--- src/rtl/csr_irq_unit_pkg.sv ---
// Shared definitions for the machine-mode CSR file and interrupt controller:
// CSR addresses, funct3 codes, FSM encodings and mstatus bit positions.
package csr_irq_unit_pkg;

    localparam logic [11:0] CSR_MSTATUS   = 12'h300;
    localparam logic [11:0] CSR_MIE       = 12'h304;
    localparam logic [11:0] CSR_MTVEC     = 12'h305;
    localparam logic [11:0] CSR_MSCRATCH  = 12'h340;
    localparam logic [11:0] CSR_MEPC      = 12'h341;
    localparam logic [11:0] CSR_MCAUSE    = 12'h342;
    localparam logic [11:0] CSR_MIP       = 12'h344;
    localparam logic [11:0] CSR_MCYCLE    = 12'hB00;
    localparam logic [11:0] CSR_MCYCLEH   = 12'hB80;
    localparam logic [11:0] CSR_MINSTRET  = 12'hB02;
    localparam logic [11:0] CSR_MINSTRETH = 12'hB82;
    localparam logic [11:0] CSR_CYCLE     = 12'hC00;
    localparam logic [11:0] CSR_CYCLEH    = 12'hC80;
    localparam logic [11:0] CSR_INSTRET   = 12'hC02;
    localparam logic [11:0] CSR_INSTRETH  = 12'hC82;

    localparam logic [2:0] F3_RW  = 3'b001;
    localparam logic [2:0] F3_RS  = 3'b010;
    localparam logic [2:0] F3_RC  = 3'b011;
    localparam logic [2:0] F3_RWI = 3'b101;
    localparam logic [2:0] F3_RSI = 3'b110;
    localparam logic [2:0] F3_RCI = 3'b111;

    localparam int MSTATUS_MIE_BIT  = 3;
    localparam int MSTATUS_MPIE_BIT = 7;
    localparam int IRQ_FIELD_LSB    = 16;
    localparam logic [4:0] IRQ_CAUSE_BASE = 5'd16;

    typedef enum logic [1:0] {
        USER_IDLE = 2'd0,
        TAKE      = 2'd1,
        HANDLER   = 2'd2
    } irq_state_e;

    typedef enum logic [1:0] {
        OP_NONE  = 2'd0,
        OP_WRITE = 2'd1,
        OP_SET   = 2'd2,
        OP_CLEAR = 2'd3
    } csr_op_e;

    // Register and immediate forms share an operation; zimm arrives pre-extended.
    function automatic csr_op_e decode_op(input logic [2:0] func3);
        csr_op_e op;
        case (func3)
            F3_RW, F3_RWI: op = OP_WRITE;
            F3_RS, F3_RSI: op = OP_SET;
            F3_RC, F3_RCI: op = OP_CLEAR;
            default:       op = OP_NONE;
        endcase
        return op;
    endfunction

endpackage

--- src/rtl/csr_irq_unit_irq_sync.sv ---
// Two-flop synchroniser for the asynchronous level-sensitive interrupt lines.
module irq_sync #(
    parameter int WIDTH = 1
) (
    input  logic             i_CLK,
    input  logic             i_RST,
    input  logic [WIDTH-1:0] i_D,
    output logic [WIDTH-1:0] o_Q
);

    logic [WIDTH-1:0] meta_d, meta_q;
    logic [WIDTH-1:0] sync_d, sync_q;

    // Next-state of the two synchroniser stages.
    always_comb begin
        meta_d = i_D;
        sync_d = meta_q;
    end

    // Synchroniser flops with synchronous clear.
    always_ff @(posedge i_CLK) begin
        if (i_RST) begin
            meta_q <= '0;
            sync_q <= '0;
        end else begin
            meta_q <= meta_d;
            sync_q <= sync_d;
        end
    end

    assign o_Q = sync_q;

endmodule

--- src/rtl/csr_irq_unit.sv ---
// Machine-mode CSR file, 64-bit counters and interrupt-entry FSM for the V32I core.
// Tracks USER/MACHINE mode in lock-step with decode.
module csr_irq_unit
    import csr_irq_unit_pkg::*;
#(
    parameter int          NUM_IRQ       = 4,
    parameter logic [31:0] HANDLER_RESET = 32'h0000_0100
) (
    input  logic               i_CLK,
    input  logic               i_RST,
    input  logic               i_CSR_EN,
    input  logic [11:0]        i_CSR_ADDR,
    input  logic [2:0]         i_FUNC3,
    input  logic [31:0]        i_WDATA,
    output logic [31:0]        o_RDATA,
    input  logic [NUM_IRQ-1:0] i_IRQ_LINES,
    input  logic [31:0]        i_PC,
    input  logic               i_MRET,
    input  logic               i_RETIRE,
    output logic               o_IRQ,
    output logic [31:0]        o_HANDLER_BASE,
    output logic [31:0]        o_MEPC,
    output logic               o_MODE
);

    logic [NUM_IRQ-1:0] mip_s;
    logic [NUM_IRQ-1:0] pend_vec_s;
    logic               pending_s;
    logic [4:0]         cause_idx_s;
    logic [31:0]        trap_cause_s;
    logic [31:0]        rdata_s;
    logic [31:0]        wr_val_s;
    logic               wr_en_s;
    csr_op_e            op_s;
    logic               take_s;
    logic               mret_s;

    irq_state_e         state_d, state_q;
    logic               irq_d, irq_q;
    logic               mode_d, mode_q;
    logic               mstatus_mie_d, mstatus_mie_q;
    logic               mstatus_mpie_d, mstatus_mpie_q;
    logic [NUM_IRQ-1:0] mie_d, mie_q;
    logic [31:0]        mtvec_d, mtvec_q;
    logic [31:0]        mscratch_d, mscratch_q;
    logic [31:0]        mepc_d, mepc_q;
    logic [31:0]        mcause_d, mcause_q;
    logic [63:0]        mcycle_d, mcycle_q;
    logic [63:0]        minstret_d, minstret_q;

    irq_sync #(.WIDTH(NUM_IRQ)) u_irq_sync (
        .i_CLK (i_CLK),
        .i_RST (i_RST),
        .i_D   (i_IRQ_LINES),
        .o_Q   (mip_s)
    );

    // CSR read mux; unlisted addresses read zero.
    always_comb begin
        rdata_s = 32'h0;
        case (i_CSR_ADDR)
            CSR_MSTATUS: begin
                rdata_s[MSTATUS_MIE_BIT]  = mstatus_mie_q;
                rdata_s[MSTATUS_MPIE_BIT] = mstatus_mpie_q;
            end
            CSR_MIE:                   rdata_s = 32'(mie_q) << IRQ_FIELD_LSB;
            CSR_MTVEC:                 rdata_s = mtvec_q;
            CSR_MSCRATCH:              rdata_s = mscratch_q;
            CSR_MEPC:                  rdata_s = mepc_q;
            CSR_MCAUSE:                rdata_s = mcause_q;
            CSR_MIP:                   rdata_s = 32'(mip_s) << IRQ_FIELD_LSB;
            CSR_MCYCLE, CSR_CYCLE:     rdata_s = mcycle_q[31:0];
            CSR_MCYCLEH, CSR_CYCLEH:   rdata_s = mcycle_q[63:32];
            CSR_MINSTRET, CSR_INSTRET: rdata_s = minstret_q[31:0];
            CSR_MINSTRETH, CSR_INSTRETH: rdata_s = minstret_q[63:32];
            default:                   rdata_s = 32'h0;
        endcase
    end

    // Write value and enable; set/clear with a zero operand is not a write.
    always_comb begin
        op_s = decode_op(i_FUNC3);
        case (op_s)
            OP_WRITE: wr_val_s = i_WDATA;
            OP_SET:   wr_val_s = rdata_s | i_WDATA;
            OP_CLEAR: wr_val_s = rdata_s & ~i_WDATA;
            default:  wr_val_s = rdata_s;
        endcase
        if (op_s == OP_WRITE) begin
            wr_en_s = i_CSR_EN;
        end else if ((op_s == OP_SET) || (op_s == OP_CLEAR)) begin
            wr_en_s = i_CSR_EN && (i_WDATA != 32'h0);
        end else begin
            wr_en_s = 1'b0;
        end
    end

    // Pending detection and lowest-index priority encoder.
    always_comb begin
        pend_vec_s  = mip_s & mie_q;
        pending_s   = |pend_vec_s;
        cause_idx_s = 5'd0;
        for (int i = NUM_IRQ - 1; i >= 0; i--) begin
            if (pend_vec_s[i]) begin
                cause_idx_s = 5'(i);
            end else begin
                cause_idx_s = cause_idx_s;
            end
        end
        trap_cause_s = {1'b1, 26'h0, IRQ_CAUSE_BASE + cause_idx_s};
    end

    // Interrupt FSM next state; o_IRQ and o_MODE are decoded from the next state.
    always_comb begin
        state_d = state_q;
        case (state_q)
            USER_IDLE: begin
                if (mstatus_mie_q && pending_s) begin
                    state_d = TAKE;
                end else begin
                    state_d = USER_IDLE;
                end
            end
            TAKE:    state_d = HANDLER;
            HANDLER: begin
                if (i_MRET) begin
                    state_d = USER_IDLE;
                end else begin
                    state_d = HANDLER;
                end
            end
            default: state_d = USER_IDLE;
        endcase
        take_s = (state_q == TAKE);
        mret_s = (state_q == HANDLER) && i_MRET;
        irq_d  = (state_d == TAKE);
        mode_d = (state_d != USER_IDLE);
    end

    // CSR next values; trap and mret updates beat same-cycle software writes.
    always_comb begin
        if (take_s) begin
            mstatus_mpie_d = mstatus_mie_q;
            mstatus_mie_d  = 1'b0;
        end else if (mret_s) begin
            mstatus_mie_d  = mstatus_mpie_q;
            mstatus_mpie_d = 1'b1;
        end else if (wr_en_s && (i_CSR_ADDR == CSR_MSTATUS)) begin
            mstatus_mie_d  = wr_val_s[MSTATUS_MIE_BIT];
            mstatus_mpie_d = wr_val_s[MSTATUS_MPIE_BIT];
        end else begin
            mstatus_mie_d  = mstatus_mie_q;
            mstatus_mpie_d = mstatus_mpie_q;
        end

        if (wr_en_s && (i_CSR_ADDR == CSR_MIE)) begin
            mie_d = wr_val_s[IRQ_FIELD_LSB +: NUM_IRQ];
        end else begin
            mie_d = mie_q;
        end

        if (wr_en_s && (i_CSR_ADDR == CSR_MTVEC)) begin
            mtvec_d = wr_val_s & 32'hFFFF_FFFC;
        end else begin
            mtvec_d = mtvec_q;
        end

        if (wr_en_s && (i_CSR_ADDR == CSR_MSCRATCH)) begin
            mscratch_d = wr_val_s;
        end else begin
            mscratch_d = mscratch_q;
        end

        if (take_s) begin
            mepc_d = i_PC & 32'hFFFF_FFFC;
        end else if (wr_en_s && (i_CSR_ADDR == CSR_MEPC)) begin
            mepc_d = wr_val_s & 32'hFFFF_FFFC;
        end else begin
            mepc_d = mepc_q;
        end

        if (take_s) begin
            mcause_d = trap_cause_s;
        end else if (wr_en_s && (i_CSR_ADDR == CSR_MCAUSE)) begin
            mcause_d = wr_val_s;
        end else begin
            mcause_d = mcause_q;
        end

        if (wr_en_s && (i_CSR_ADDR == CSR_MCYCLE)) begin
            mcycle_d = {mcycle_q[63:32], wr_val_s};
        end else if (wr_en_s && (i_CSR_ADDR == CSR_MCYCLEH)) begin
            mcycle_d = {wr_val_s, mcycle_q[31:0]};
        end else begin
            mcycle_d = mcycle_q + 64'd1;
        end

        if (wr_en_s && (i_CSR_ADDR == CSR_MINSTRET)) begin
            minstret_d = {minstret_q[63:32], wr_val_s};
        end else if (wr_en_s && (i_CSR_ADDR == CSR_MINSTRETH)) begin
            minstret_d = {wr_val_s, minstret_q[31:0]};
        end else if (i_RETIRE) begin
            minstret_d = minstret_q + 64'd1;
        end else begin
            minstret_d = minstret_q;
        end
    end

    // Interrupt FSM state and its registered outputs.
    always_ff @(posedge i_CLK) begin
        if (i_RST) begin
            state_q <= USER_IDLE;
            irq_q   <= 1'b0;
            mode_q  <= 1'b0;
        end else begin
            state_q <= state_d;
            irq_q   <= irq_d;
            mode_q  <= mode_d;
        end
    end

    // CSR and counter storage.
    always_ff @(posedge i_CLK) begin
        if (i_RST) begin
            mstatus_mie_q  <= 1'b0;
            mstatus_mpie_q <= 1'b0;
            mie_q          <= '0;
            mtvec_q        <= HANDLER_RESET;
            mscratch_q     <= 32'h0;
            mepc_q         <= 32'h0;
            mcause_q       <= 32'h0;
            mcycle_q       <= 64'h0;
            minstret_q     <= 64'h0;
        end else begin
            mstatus_mie_q  <= mstatus_mie_d;
            mstatus_mpie_q <= mstatus_mpie_d;
            mie_q          <= mie_d;
            mtvec_q        <= mtvec_d;
            mscratch_q     <= mscratch_d;
            mepc_q         <= mepc_d;
            mcause_q       <= mcause_d;
            mcycle_q       <= mcycle_d;
            minstret_q     <= minstret_d;
        end
    end

    assign o_RDATA        = rdata_s;
    assign o_IRQ          = irq_q;
    assign o_MODE         = mode_q;
    assign o_HANDLER_BASE = mtvec_q;
    assign o_MEPC         = mepc_q;

endmodule

--- config.mk ---
export PLATFORM = ihp-sg13g2
export DESIGN_NAME = csr_irq_unit
export DESIGN_NICKNAME = d
export VERILOG_FILES = /design/src/rtl/csr_irq_unit_pkg.sv /design/src/rtl/csr_irq_unit_irq_sync.sv /design/src/rtl/csr_irq_unit.sv
export SDC_FILE = /design/constraint.sdc
export NUM_CORES = 1
export LEC_CHECK = 0
export BUFFER_PORTS_ARGS = -buffer_cell sg13g2_buf_2
export CAP_MARGIN = 10
export CORE_ASPECT_RATIO = 0.9
export CORE_MARGIN = 35
export CORE_UTILIZATION = 45
export DETAILED_ROUTE_END_ITERATION = 6
export PLACE_DENSITY = 0.72
export SETUP_SLACK_MARGIN = 0.15
export SLEW_MARGIN = 20
export SYNTH_ARGS = -nofsm -noshare
export SYNTH_HDL_FRONTEND = slang
export SYNTH_SLANG_ARGS = --single-unit
--- constraint.sdc ---
create_clock -name i_CLK -period 2.01 [get_ports i_CLK]
set_input_delay 0.3015 -clock i_CLK [delete_from_list [all_inputs] [get_ports i_CLK]]
set_output_delay 0.3015 -clock i_CLK [all_outputs]
set_load 0.02 [all_outputs]
== Word-level counts from Yosys, hierarchy flattened ==
Cells that the tools add are included.

* Register bits: 270
* Output and inout bits: 98
* Logic and storage cells: 118

* Mux-type cells: 30
* Equal/unequal tests: 29
* Bitwise operators: 5
* Reduce and logical (&&, ||, !) cells: 34
* $add $sub $neg: 3

{| class="wikitable"
|+ Operators with widths
! operator !! number
|-
| $pmux W24 S10 || 1
|-
| $mux W32 || 6
|-
| $mux W64 || 3
|-
| $add A64 B1 Y64 const B || 2
|-
| $eq A12 B12 Y1 const B || 8
|-
| $pmux W32 S3 || 1
|-
| $eq A12 B10 Y1 const B || 7
|-
| $pmux W3 S8 || 2
|-
| $and A32 B32 Y32 || 1
|-
| $not A32 Y32 || 1
|-
| $or A32 B32 Y32 || 1
|-
| $reduce_bool A32 Y1 || 1
|-
| $pmux W1 S9 || 2
|-
| $reduce_or A2 Y1 || 8
|-
| $mux W5 || 3
|-
| $logic_and A1 B1 Y1 || 13
|-
| $pmux W2 S3 || 2
|-
| $reduce_bool A2 Y1 || 6
|-
| $eq A3 B3 Y1 const B || 3
|-
| $mux W1 || 8
|-
| $eq A2 B1 Y1 const B || 3
|-
| $eq A2 B2 Y1 const B || 3
|-
| $eq A3 B2 Y1 const B || 2
|-
| $add A5 B5 Y5 const A || 1
|-
| 10 further kinds || 13
|}

== Longest topological paths before layout ==
Gate-level depths: netlist of the first run.

* Depth after elaboration: 11
* Depth in mapped cells: 13

== Cells and area by module ==
A second synthesis of the first run with hierarchy kept.

* Cells, all modules: 2704
* Area, all modules: 37102.4 um^2

{| class="wikitable"
|+ Modules (own cells, without submodules)
! module !! instances !! sequential area each (um^2) !! cells an instance !! area each (um^2)
|-
| csr_irq_unit || 1 || 12786.1 || 2687 || 36630.7
|-
| irq_sync || 1 || 391.9 || 17 || 471.7
|}

== Worst setup path after synthesis of the first run ==
Ideal clock, no wire load.

* Kind: in2reg
* Start point: input port i_CSR_ADDR[2]
* End point: register mcycle_q[41]
* Setup time: 138 ps
* Path slack: 277 ps
* Required time: 1872 ps
* Buffers on the path: 5
* Cell stages on the path: 12
* Arrival time: 1595 ps
* Cell sequence: buf_2 -> nor3_1 -> buf_16 -> nand3_1 -> buf_4 -> nor2_2 -> buf_8 -> a221oi_1 -> a22oi_1 -> buf_8 -> o21ai_1 -> a221oi_1

* Longest elaborated chain between the ends: 6
* Elaborated cells on any way between the ends: 25
* Classes of those cells: eq/ne: 14; mux: 3; bitwise: 2; reduce/logical: 6

{| class="wikitable"
|+ Ends and longest elaborated chain
! what !! RTL line !! RTL
|-
| start, declared || csr_irq_unit.sv:12 || <nowiki>input logic [11:0] i_CSR_ADDR,</nowiki>
|-
| $eq A12 B12 Y1 (on tied branches) || csr_irq_unit.sv:61, csr_irq_unit.sv:190, csr_irq_unit.sv:192 ||
|-
| $reduce_or A2 Y1 || csr_irq_unit.sv:61 || <nowiki>case (i_CSR_ADDR)</nowiki>
|-
| $pmux W24 S10 || csr_irq_unit.sv:61 ||
|-
| $and A32 B32 Y32 or $or A32 B32 Y32 (tied branches) || csr_irq_unit.sv:86, csr_irq_unit.sv:85 ||
|-
| $pmux W32 S3 || csr_irq_unit.sv:83 || <nowiki>case (op_s)</nowiki>
|-
| $mux W64 || csr_irq_unit.sv:192 || <nowiki>end else if (wr_en_s && (i_CSR_ADDR == CSR_MCYCLEH)) begin</nowiki>
|-
| end signal, assigned || csr_irq_unit.sv:242 || <nowiki>mcycle_q <= mcycle_d;</nowiki>
|-
| end, declared || csr_irq_unit.sv:48 || <nowiki>logic [63:0] mcycle_d, mcycle_q;</nowiki>
|}

Several ways; a longest one is shown, not always the timed one. The select of a mux whose other input is x is not followed.
A chain may end at the register's enable or synchronous reset.

== Final worst setup path of the first run ==
* Start point: input port i_CSR_ADDR[1]
* End point: output port o_RDATA[29]

* Longest elaborated chain between the ends: 3
* Elaborated cells on any way between the ends: 19
* Classes of those cells: eq/ne: 14; mux: 1; reduce/logical: 4

{| class="wikitable"
|+ Ends and longest elaborated chain
! what !! RTL line !! RTL
|-
| $eq A12 B12 Y1 || csr_irq_unit.sv:61 ||
|-
| $reduce_or A2 Y1 || csr_irq_unit.sv:61 ||
|-
| $pmux W24 S10 * || csr_irq_unit.sv:61 ||
|-
| end, declared || csr_irq_unit.sv:15 || <nowiki>output logic [31:0] o_RDATA,</nowiki>
|}

Mark *: on every way between the ends. The rest lies on a longest branch, timed or not.

==> run_results.csv, run 1 <==
group,metric,value,unit
status,status,"complete, no violations",
clocking,cts.sinks,269,
timing,setup_tns,0,ps
die,rows,71,
job,max_cap_violations,0,
yosys,yosys_warnings,1,
final_layout,area_growth_syn_to_layout,26.6,%
yosys,synth_area_per_cell,14.0,um2
die,die_h,341,um
global_routing,grt_usage,0.131,
final_layout,diodes,0,
routing,first_pass_iters,6,
timing,rsz0062_at_grt,"true",
setup_path,critPathMaxFanout,8,
yosys,syn_area,36800,um2
routing,drt-metal2-wl,55800,um
clocking,cts_buffers,43,
routing,routed_wl,136000,um
routing,drc,0,
final_layout,final_core_util,0.577,
routing,wl_metal3,54900,um
die,tap_cells,0,
timing,drv_fanout,0,
setup_path,critPathArrivalTime,1650,ps
routing,vias_per_cell,7.09,
timing,worst_slew_pin_slew,552,ps
timing,hold_viol,0,
routing,wl_per_cell,39.2,um
setup_path,cpMaxStageDelayCell,"a221oi_1",
yosys,ys_ff_latch,269,
final_layout,fin_nets,3545,
pwr,ir_drop,6.29,mV
setup_path,path_class,"in2out",
setup_path,max_stage_delay,290,ps
clocking,max-clock-path-buffers,3,
pwr,power.total,13.7,mW
routing,postRouteAntennaNets,0,
global_routing,grt_busiest_layer,"Metal2",
setup_path,crit_chain,"buf_16 -> nor4_2 -> buf_4 -> buf_2 -> buf_8 -> nand2_2 -> a221oi_1 -> a221oi_1 -> nand2_2 -> buf_8",
final_layout,seqCellArea,13200,um2
yosys,ys.flop_type,"dfrbpq_1",
global_routing,grt_max_degree,9,
timing,relSlewSlack,0.780,
final_layout,stdcell_count,3462,
routing,wl_metal4,22400,um
global_routing,grt_pass1_vias,22300,
clocking,clock_latency,280,ps
place,placed_cells,3300,
timing,finalCritPeriodShare,0.970,
yosys,ys_types,44,
setup_path,cp-end-kind,"primary output",
global_routing,grt.metal4_usage,0.0423,
timing,fmax,0.513,GHz
timing,report.final.slew_viol_count,0,
global_routing,metal3_usage,0.200,
final_layout,drive_gt1_frac,0.192,
place,place_ws,-259,ps
place,dp_hpwl,109000,um
yosys,ys_seq_area_frac,0.358,
clocking,cts_root_buf,"buf_16",
setup_path,startpoint_type,"primary input",
pwr,pwr_density_cell,294,nW/um2
die,die_w,371,um
global_routing,grt_remaining_overflow,0,
routing,dr.first_iter.drc_count,3215,
final_layout,multi_input_area,19200,um2
pwr,leakagePower,2450,nW
timing,skew,17.4,ps
place,finalWeightedCongestion,0.713,
routing,vias,24500,
die,initial_core_util,0.456,
final_layout,fillers,4360,
worst_hold_path,hp-class,"in2reg",
die,coreArea,80800,um2
clocking,cts-htree-levels,3,
die,dieArea,127000,um2
global_routing,grt_antenna_before_repair,0,
yosys,postSynthCellCount,2632,
die,pin_count,186,
place,io_buffers,178,
clocking,holdBufCountCts,0,
global_routing,grt_first_pass_wirelength,186000,um
timing,setup_viol,0,
timing,min_period,1950,ps
global_routing,metal2_usage,0.292,
clocking,path_clk_slew,20,ps
setup_path,required,1710,ps
clocking,tritoncts,"built",
timing,setup_slack,59.5,ps
-- where the power goes --
| part | internal (mW) | switching [mW] | total, mW |
|---|---|---|---|
| combinational | 0.388 | 0.653 | 1.04 |
| clock | 3.58 | 1.78 | 5.36 |
| sequential | 7.28 | 0.0163 | 7.29 |
-- metal layers --
| layer | part of all wire | vias to the layer above |
|---|---|---|
| Metal1 | - | 10800 |
| Metal2 | 0.41 | 11100 |
| Metal3 | 0.40 | 2362 |
| Metal4 | 0.17 | 254 |
| Metal5 | 0.019 | - |
-- cells in the mapped netlist (all sizes together) (65+ instances only) --
cell type / n / area, um2
a21oi: 238 / 2180
a221oi: 76 / 1100
a22oi: 111 / 1200
and2: 75 / 680
buf: 389 / 4570
dfrbpq: 269 / 13200
inv: 65 / 354
nand2: 234 / 1720
nand3: 131 / 1190
nor2: 299 / 2230
nor3: 196 / 1880
nor4: 73 / 882
o21ai: 153 / 1390
-- layout by cell type (no fill, tap or decap), types with 24 or more instances in the layout --
cell / instances
buf_2: 297
nor2_1: 275
buf_16: 60
buf_4: 72
mux2_1: 50
a21o_1: 26
buf_1: 417
nor3_1: 159
tiehi: 269
a21oi_1: 225
o21ai_1: 153
and2_1: 73
nand3_1: 131
inv_1: 64
nor2b_1: 31
nand4_1: 58
nand2_1: 211
a22oi_1: 111
nor2_2: 24
dfrbpq_1: 266
xnor2_1: 36
buf_8: 103
nor4_1: 52
nor3_2: 37
a221oi_1: 76
-- per-stage QoR --
step                      hold slack, ps  cell area [um2]
after floorplan                      246            38800
after global placement               248            42100
after detailed placement             251            42100
after CTS                            135            45000
after global routing                 126            46600
final                                182            46600
-- registers in the layout, indices dropped and copies added, names as in the netlist --
register	cells
mscratch_q	32
state_q	2
o_HANDLER_BASE	30
o_MODE	1
mcause_q	32
mstatus_mpie_q	1
o_MEPC	30
u_irq_sync.meta_q	4
mie_q	4
minstret_q	64
u_irq_sync.o_Q	4
mcycle_q	64
mstatus_mie_q	1
-- worst paths after layout --
check	depth (start not counted)	startpoint	slack [ps]	end
setup / recovery	10	i_CSR_ADDR[1]	60	o_RDATA[29]
hold / removal	2	i_IRQ_LINES[0]	180	u_irq_sync.meta_q[0]
setup reg to reg	9	minstret_q[39]	160	minstret_q[58]
hold reg to reg	1	u_irq_sync.meta_q[0]	260	u_irq_sync.o_Q[0]
-- logic make-up (layout without fill, tap and decap cells) --
kind of cell / Yosys count / count (layout) / share of synthesized area
flip-flops: 269 / 269 / 0.358
multiplexers: 54 / 54 / 0.0288
XOR/XNOR: 40 / 40 / 0.0158
buffers and inverters: 455 / 1014 / 0.134
AND/OR/NAND/NOR: 1207 / 1207 / 0.294
AO/OA/AOI/OAI: 605 / 605 / 0.169
other: 2 / 273 / 0.000394
-- worst max-delay path: cells and delay by family --
family | cells | cell delay (ps)
buffers and inverters | 5 | 520
AO/OA/AOI/OAI | 2 | 450
AND/OR/NAND/NOR | 3 | 380
-- repair_timing --
item | CTS | global route
setup endpoints to repair | 86 | 267
gates resized for setup | 66 | 129
setup buffers | 39 | 73
pin swaps | 26 | 76
-- final cells by class --
class,instances,area share
inverter,65,0.00763
multi-input combinational,1906,0.411
timing repair buffer,899,0.208
tie,273,0.0425
clock buffer,50,0.0482
sequential,269,0.283
No activity file was read; power rests on OpenSTA's default activity.
==> run 2, diff against run 1 <==
- CELL_PAD_IN_SITES_DETAIL_PLACEMENT: not set -> 1
- CELL_PAD_IN_SITES_GLOBAL_PLACEMENT: not set -> 1
- PLACE_DENSITY: 0.72 -> 0.87
- SYNTH_HIERARCHICAL: not set -> 1
==> run_results.csv, run 2 <==
group,metric,value,unit
yosys,ys.flop_type,"dfrbpq_1",
routing,postRouteAntennaNets,0,
yosys,synth.area.top_cells,"dfrbpq_1 36%, a21oi_1 6.5%, nor2_1 5.2%",
setup_path,crit_chain,"buf_16 -> buf_16 -> nand2b_2 -> nor4_2 -> buf_2 -> buf_1 -> nand4_1 -> and4_1 -> buf_1 -> a22oi_1 -> buf_2 -> nand2_1 -> a21oi_1",
place,dp_hpwl,118000,um
routing,routed_wl,178000,um
final_layout,fillers,5682,
routing,drc,0,
timing,setup_slack,-157,ps
setup_path,required,2180,ps
die,die_h,342,um
final_layout,area_growth_syn_to_layout,28.3,%
timing,fmax,0.461,GHz
final_layout,final_cell_mix,"381 x buf_1, 295 x buf_2, 269 x tiehi",
setup_path,cp_num_buf_inv,6,
yosys,ys_ff_latch,269,
timing,relSlewSlack,0.812,
clocking,cts_buffers,43,
timing,rsz0062_at_grt,"true",
final_layout,stdcell_count,3512,
yosys,synth_area_per_cell,13.7,um2
clocking,tritoncts,"built",
place,io_buffers,178,
timing,setup_viol,21,
die,dieArea,128000,um2
yosys,yosys_warnings,4,
setup_path,crit_family,"simple AND/OR/NAND/NOR gates",
routing,first_pass_iters,5,
setup_path,cp-end-kind,"flop",
routing,wl_metal4,37700,um
die,pin_count,186,
yosys,netlist_top_cells_count,"269 x dfrbpq_1, 266 x a21oi_1, 266 x nor2_1",
pwr,pwr_density_cell,296,nW/um2
job,max_cap_violations,0,
routing,vias_per_cell,8.09,
yosys,ys_types,42,
setup_path,startpoint_type,"primary input",
final_layout,final_common_cell,"buf_1",
clocking,path_clk_slew,20,ps
timing,skew,28.5,ps
timing,drv_fanout,0,
die,initial_core_util,0.457,
yosys,synth.most_common_cell,"dfrbpq_1",
setup_path,critPathArrivalTime,2330,ps
final_layout,fin_nets,3595,
pwr,p_clk_frac,0.399,
die,die_w,373,um
global_routing,grt_first_pass_wirelength,220000,um
timing,worst_slew_pin_slew,472,ps
pwr,power_frac_comb,0.084,
die,tap_cells,0,
routing,wl_metal3,63900,um
status,status,"finished with violations",
routing,drt-metal2-wl,74200,um
clocking,max-clock-path-buffers,3,
die,coreArea,81200,um2
timing,finalCritPeriodShare,1.08,
pwr,switchingPower,2.83,mW
clocking,cts_root_buf,"buf_16",
die,rows,71,
place,placed_cells,3326,
final_layout,diodes,0,
worst_hold_path,hp-class,"in2reg",
yosys,yosysTopAreaCell,"dfrbpq_1",
global_routing,grt_max_degree,9,
pwr,power.total,14.1,mW
yosys,postSynthCellCount,2704,
timing,hold_viol,0,
global_routing,grt_pass1_vias,24600,
pwr,swShare,0.201,
global_routing,grt_antenna_before_repair,0,
clocking,holdBufCountCts,0,
yosys,synth_top_area_frac,0.355,
routing,dr.first_iter.drc_count,4197,
place,finalWeightedCongestion,0.631,
setup_path,critPathMaxFanout,6,
pwr,seqPwrFrac,0.516,
setup_path,max_stage_delay,290,ps
setup_path,cpMaxStageDelayCell,"nor4_2",
global_routing,grt_usage,0.156,
clocking,clock_latency,310,ps
pwr,ir_drop,15.9,mV
routing,vias,28400,
clocking,cts.sinks,269,
setup_path,path_class,"in2reg",
clocking,cts-htree-levels,3,
status,violations,"negative setup slack",
final_layout,drive_gt1_frac,0.198,
pwr,internal_power,11.3,mW
timing,min_period,2170,ps
yosys,ys_seq_area_frac,0.355,
final_layout,top_regs,"mcycle_q (64), minstret_q (64)",
pwr,leakagePower,1990,nW
timing,report.final.slew_viol_count,0,
routing,wl_per_cell,50.6,um
global_routing,grt_remaining_overflow,0,
yosys,syn_area,37100,um2
==> run 2: cell types whose count changed after synthesis, moves of 10 or more <==
cell      change
a21oi_1      +32
a221oi_1     -15
and2_1       +21
and3_1       +32
and4_1       +30
buf_1        +13
buf_2        +13
buf_8        -13
inv_1        +19
mux2_1       -16
nand2_1      -24
nand2b_1     +10
nand4_1      +25
nor2_1       -17
==> run 2: routing by layer <==
layer,GRT usage,part of all wire
Metal5,0.00155,0.011
Metal4,0.0511,0.21
Metal3,0.215,0.36
Metal2,0.376,0.42
==> run 2: logic make-up (layout without fill, tap and decap cells) <==
kind of cell    after synthesis  count (layout)  synth area share
simple gates               1266            1266             0.315
other cells                   3             273          0.000587
compound gates              613             613             0.167
buf+inv                     481            1019             0.129
flops                       269             269             0.355
xor+xnor                     35              35            0.0137
mux                          37              37            0.0197
==> run 2: final timing paths <==
kind / from / end / slack [ps] / cells past startpoint
hold / removal: i_IRQ_LINES[1] / u_irq_sync/meta_q[1] / 170 / 2
setup reg to reg: mcycle_q[30] / mcycle_q[58] / -30 / 9
hold reg to reg: u_irq_sync/meta_q[1] / u_irq_sync/o_Q[1] / 260 / 1
setup / recovery: i_CSR_ADDR[0] / o_MEPC[8] / -160 / 13
==> run 2: stage by stage <==
stage | area, um2 | util | hold WS [ps] | setup WS, ps | setup TNS (ps)
final | 47600 | 0.587 | 174 | -157 | -929
after global routing | 47600 | 0.587 | 83.3 | -115 | -1070
after CTS | 45500 | 0.561 | 109 | 87.9 | 0
after detailed placement | 42300 | 0.521 | 251 | -478 | -21970
after global placement | 42300 | 0.521 | 248 | -120 | -3370
after floorplan | 39100 | - | 243 | 309 | 0
==> run 2: area by class of cell <==
type                            count  area [um2]  area share
Clock buffer                       50        2250      0.0472
Multi-Input combinational cell   1951       19600       0.412
Timing Repair Buffer              883       10100       0.212
Inverter                           86         474     0.00994
Tie cell                          273        1980      0.0416
Sequential cell                   269       13200       0.277
==> run 2: what timing repair did <==
action | 4_1_cts | 5_1_grt
resized for setup | 113 | 174
setup endpoints to repair | 71 | 149
pin swaps | 39 | 91
setup buffers | 40 | 96
==> run 2: power by group through the flow <==
stage | Clock (mW) | Combinational [mW] | Sequential [mW]
2_1_floorplan | 0 | 0.473 | 7.34
3_3_place_gp | 0 | 0.891 | 7.35
3_5_place_dp | 0 | 0.918 | 7.35
4_1_cts | 5.42 | 0.967 | 7.29
5_1_grt | 5.78 | 1.22 | 7.29
6_report | 5.64 | 1.19 | 7.29
==> run 3, diff against run 2 <==
- CORE_UTILIZATION: 45 -> 48
- PLACE_DENSITY: 0.87 -> 0.92
==> run_results.csv, run 3 (synthesized netlist as in run 2, its figures left out) <==
group,metric,value,unit
status,status,"finished with violations",
status,violations,"negative setup slack",
routing,wl_metal3,71100,um
global_routing,grt_antenna_before_repair,0,
global_routing,grt_usage,0.182,
pwr,swShare,0.210,
setup_path,startpoint,"i_CSR_ADDR[4]",
place,placed_cells,3295,
routing,wl_metal4,57500,um
routing,routed_wl,211000,um
job,max_cap_violations,0,
routing,drc,0,
clocking,path_clk_slew,20,ps
timing,rsz0062_at_grt,"true",
final_layout,top_regs,"mcycle_q (64), minstret_q (64)",
setup_path,reg2reg_depth,9,
die,pin_count,186,
setup_path,reg2reg_from,"mcycle_q[6]",
die,coreArea,76400,um2
pwr,leakagePower,1550,nW
timing,fmax,0.419,GHz
die,rows,69,
clocking,cts_root_buf,"buf_16",
final_layout,stdcell_count,3598,
pwr,power_frac_comb,0.094,
worst_hold_path,hp-class,"in2reg",
timing,report.final.slew_viol_count,0,
die,die_h,334,um
global_routing,grt_remaining_overflow,0,
clocking,clock_latency,290,ps
die,dieArea,121000,um2
timing,finalCritPeriodShare,1.19,
clocking,max-clock-path-buffers,3,
global_routing,grt_first_pass_wirelength,244000,um
setup_path,cpMaxStageDelayCell,"nand3_1",
pwr,seqPwrFrac,0.508,
routing,first_pass_iters,6,
clocking,cts.sinks,269,
timing,worst_slew_pin_slew,519,ps
setup_path,startpoint_type,"primary input",
timing,setup_slack,-374,ps
clocking,holdBufCountCts,0,
die,tap_cells,0,
timing,drv_fanout,0,
place,finalWeightedCongestion,0.628,
place,dp_hpwl,120000,um
setup_path,crit_top_cell,"buf_4",
final_layout,final_cell_mix,"404 x buf_1, 311 x buf_2, 269 x tiehi",
final_layout,area_growth_syn_to_layout,34.7,%
pwr,pwr_density_cell,287,nW/um2
routing,postRouteAntennaNets,0,
die,die_w,363,um
routing,wl_per_cell,58.5,um
global_routing,grt_pass1_vias,26300,
pwr,ir_drop,6.23,mV
final_layout,drive_gt1_frac,0.258,
setup_path,critPathMaxFanout,8,
setup_path,critPathArrivalTime,2540,ps
place,io_buffers,178,
final_layout,final_common_cell,"buf_1",
timing,min_period,2380,ps
clocking,cts-htree-levels,3,
die,initial_core_util,0.486,
final_layout,fin_nets,3681,
routing,dr.first_iter.drc_count,5373,
setup_path,max_stage_delay,540,ps
timing,relSlewSlack,0.793,
clocking,cts_buffers,43,
routing,vias_per_cell,8.86,
setup_path,required,2170,ps
setup_path,path_class,"in2reg",
setup_path,cp-end-kind,"flop",
timing,setup_viol,221,
pwr,internal_power,11.3,mW
clocking,tritoncts,"built",
pwr,p_clk_frac,0.397,
setup_path,crit_chain,"buf_4 -> nor2_1 -> nand4_1 -> buf_4 -> buf_8 -> buf_8 -> nor2_1 -> nand3_1 -> buf_4 -> nand2_1 -> o21ai_1 -> and2_1",
pwr,switchingPower,3.01,mW
timing,hold_viol,0,
global_routing,grt_max_degree,9,
routing,drt-metal2-wl,75900,um
setup_path,critPathCapture,"mcause_q[7]",
routing,vias,31900,
setup_path,r2r_setup_slack,-190,ps
timing,skew,20.8,ps
setup_path,reg2reg_to,"mcycle_q[19]",
place,place_ws,-295,ps
final_layout,diodes,0,
-- run 3: final cells by class --
class	instances	area (um2)
Sequential cell	269	13200
Timing Repair Buffer	969	11500
Fill cell	5148	26400
Tie cell	273	1980
Multi-Input combinational cell	1951	20500
Inverter	86	475
Clock buffer	50	2250
-- run 3: worst max-delay path, delay by kind of cell --
kind                   cells  cell delay (ps)
and+or+nand+nor            6             1460
buffers and inverters      5              660
AOI/OAI and AO/OA          1              130
-- run 3: how the worst min path moves through the flow --
stage                         start                   end  slack [ps]  cells past startpoint
2_1_floorplan  u_irq_sync/meta_q[0]     u_irq_sync/o_Q[0]         240                      1
3_3_place_gp   u_irq_sync/meta_q[2]     u_irq_sync/o_Q[2]         250                      1
3_5_place_dp   u_irq_sync/meta_q[3]     u_irq_sync/o_Q[3]         260                      1
4_1_cts              i_IRQ_LINES[2]  u_irq_sync/meta_q[2]         120                      2
5_1_grt              i_IRQ_LINES[2]  u_irq_sync/meta_q[2]         130                      2
6_report             i_IRQ_LINES[3]  u_irq_sync/meta_q[3]         180                      2
-- run 3: per-layer routing --
metal | vias to the layer above | global-route usage | part of all wire
Metal4 | 899 | 0.0944 | 0.27
Metal1 | 11200 | - | -
Metal5 | - | 0.00450 | 0.029
Metal2 | 14600 | 0.427 | 0.36
Metal3 | 5154 | 0.230 | 0.34
-- run 3: power groups by stage --
stage	logic, mW	registers, mW	clock network (mW)
finish	1.35	7.29	5.70
global placement	0.865	7.35	0
global route	1.34	7.29	5.78
CTS	0.974	7.29	5.44
detailed placement	0.898	7.35	0
floorplan	0.473	7.34	0
-- run 3: metrics by stage --
step	util	hold slack [ps]	TNS (ps)	cell area (um2)	power, mW
after floorplan	-	243	0	39100	7.81
after global routing	0.654	135	-14010	50000	14.4
final	0.654	182	-28950	50000	14.3
after detailed placement	0.547	255	-24750	41800	8.25
after CTS	0.597	119	0	45600	13.7
after global placement	0.547	250	-4900	41800	8.21
-- run 3: timing repair --
item                       4_1_cts  5_1_grt
pin swaps                       47      194
setup buffers                   87      166
setup endpoints to repair      100      246
resized for setup              126      467
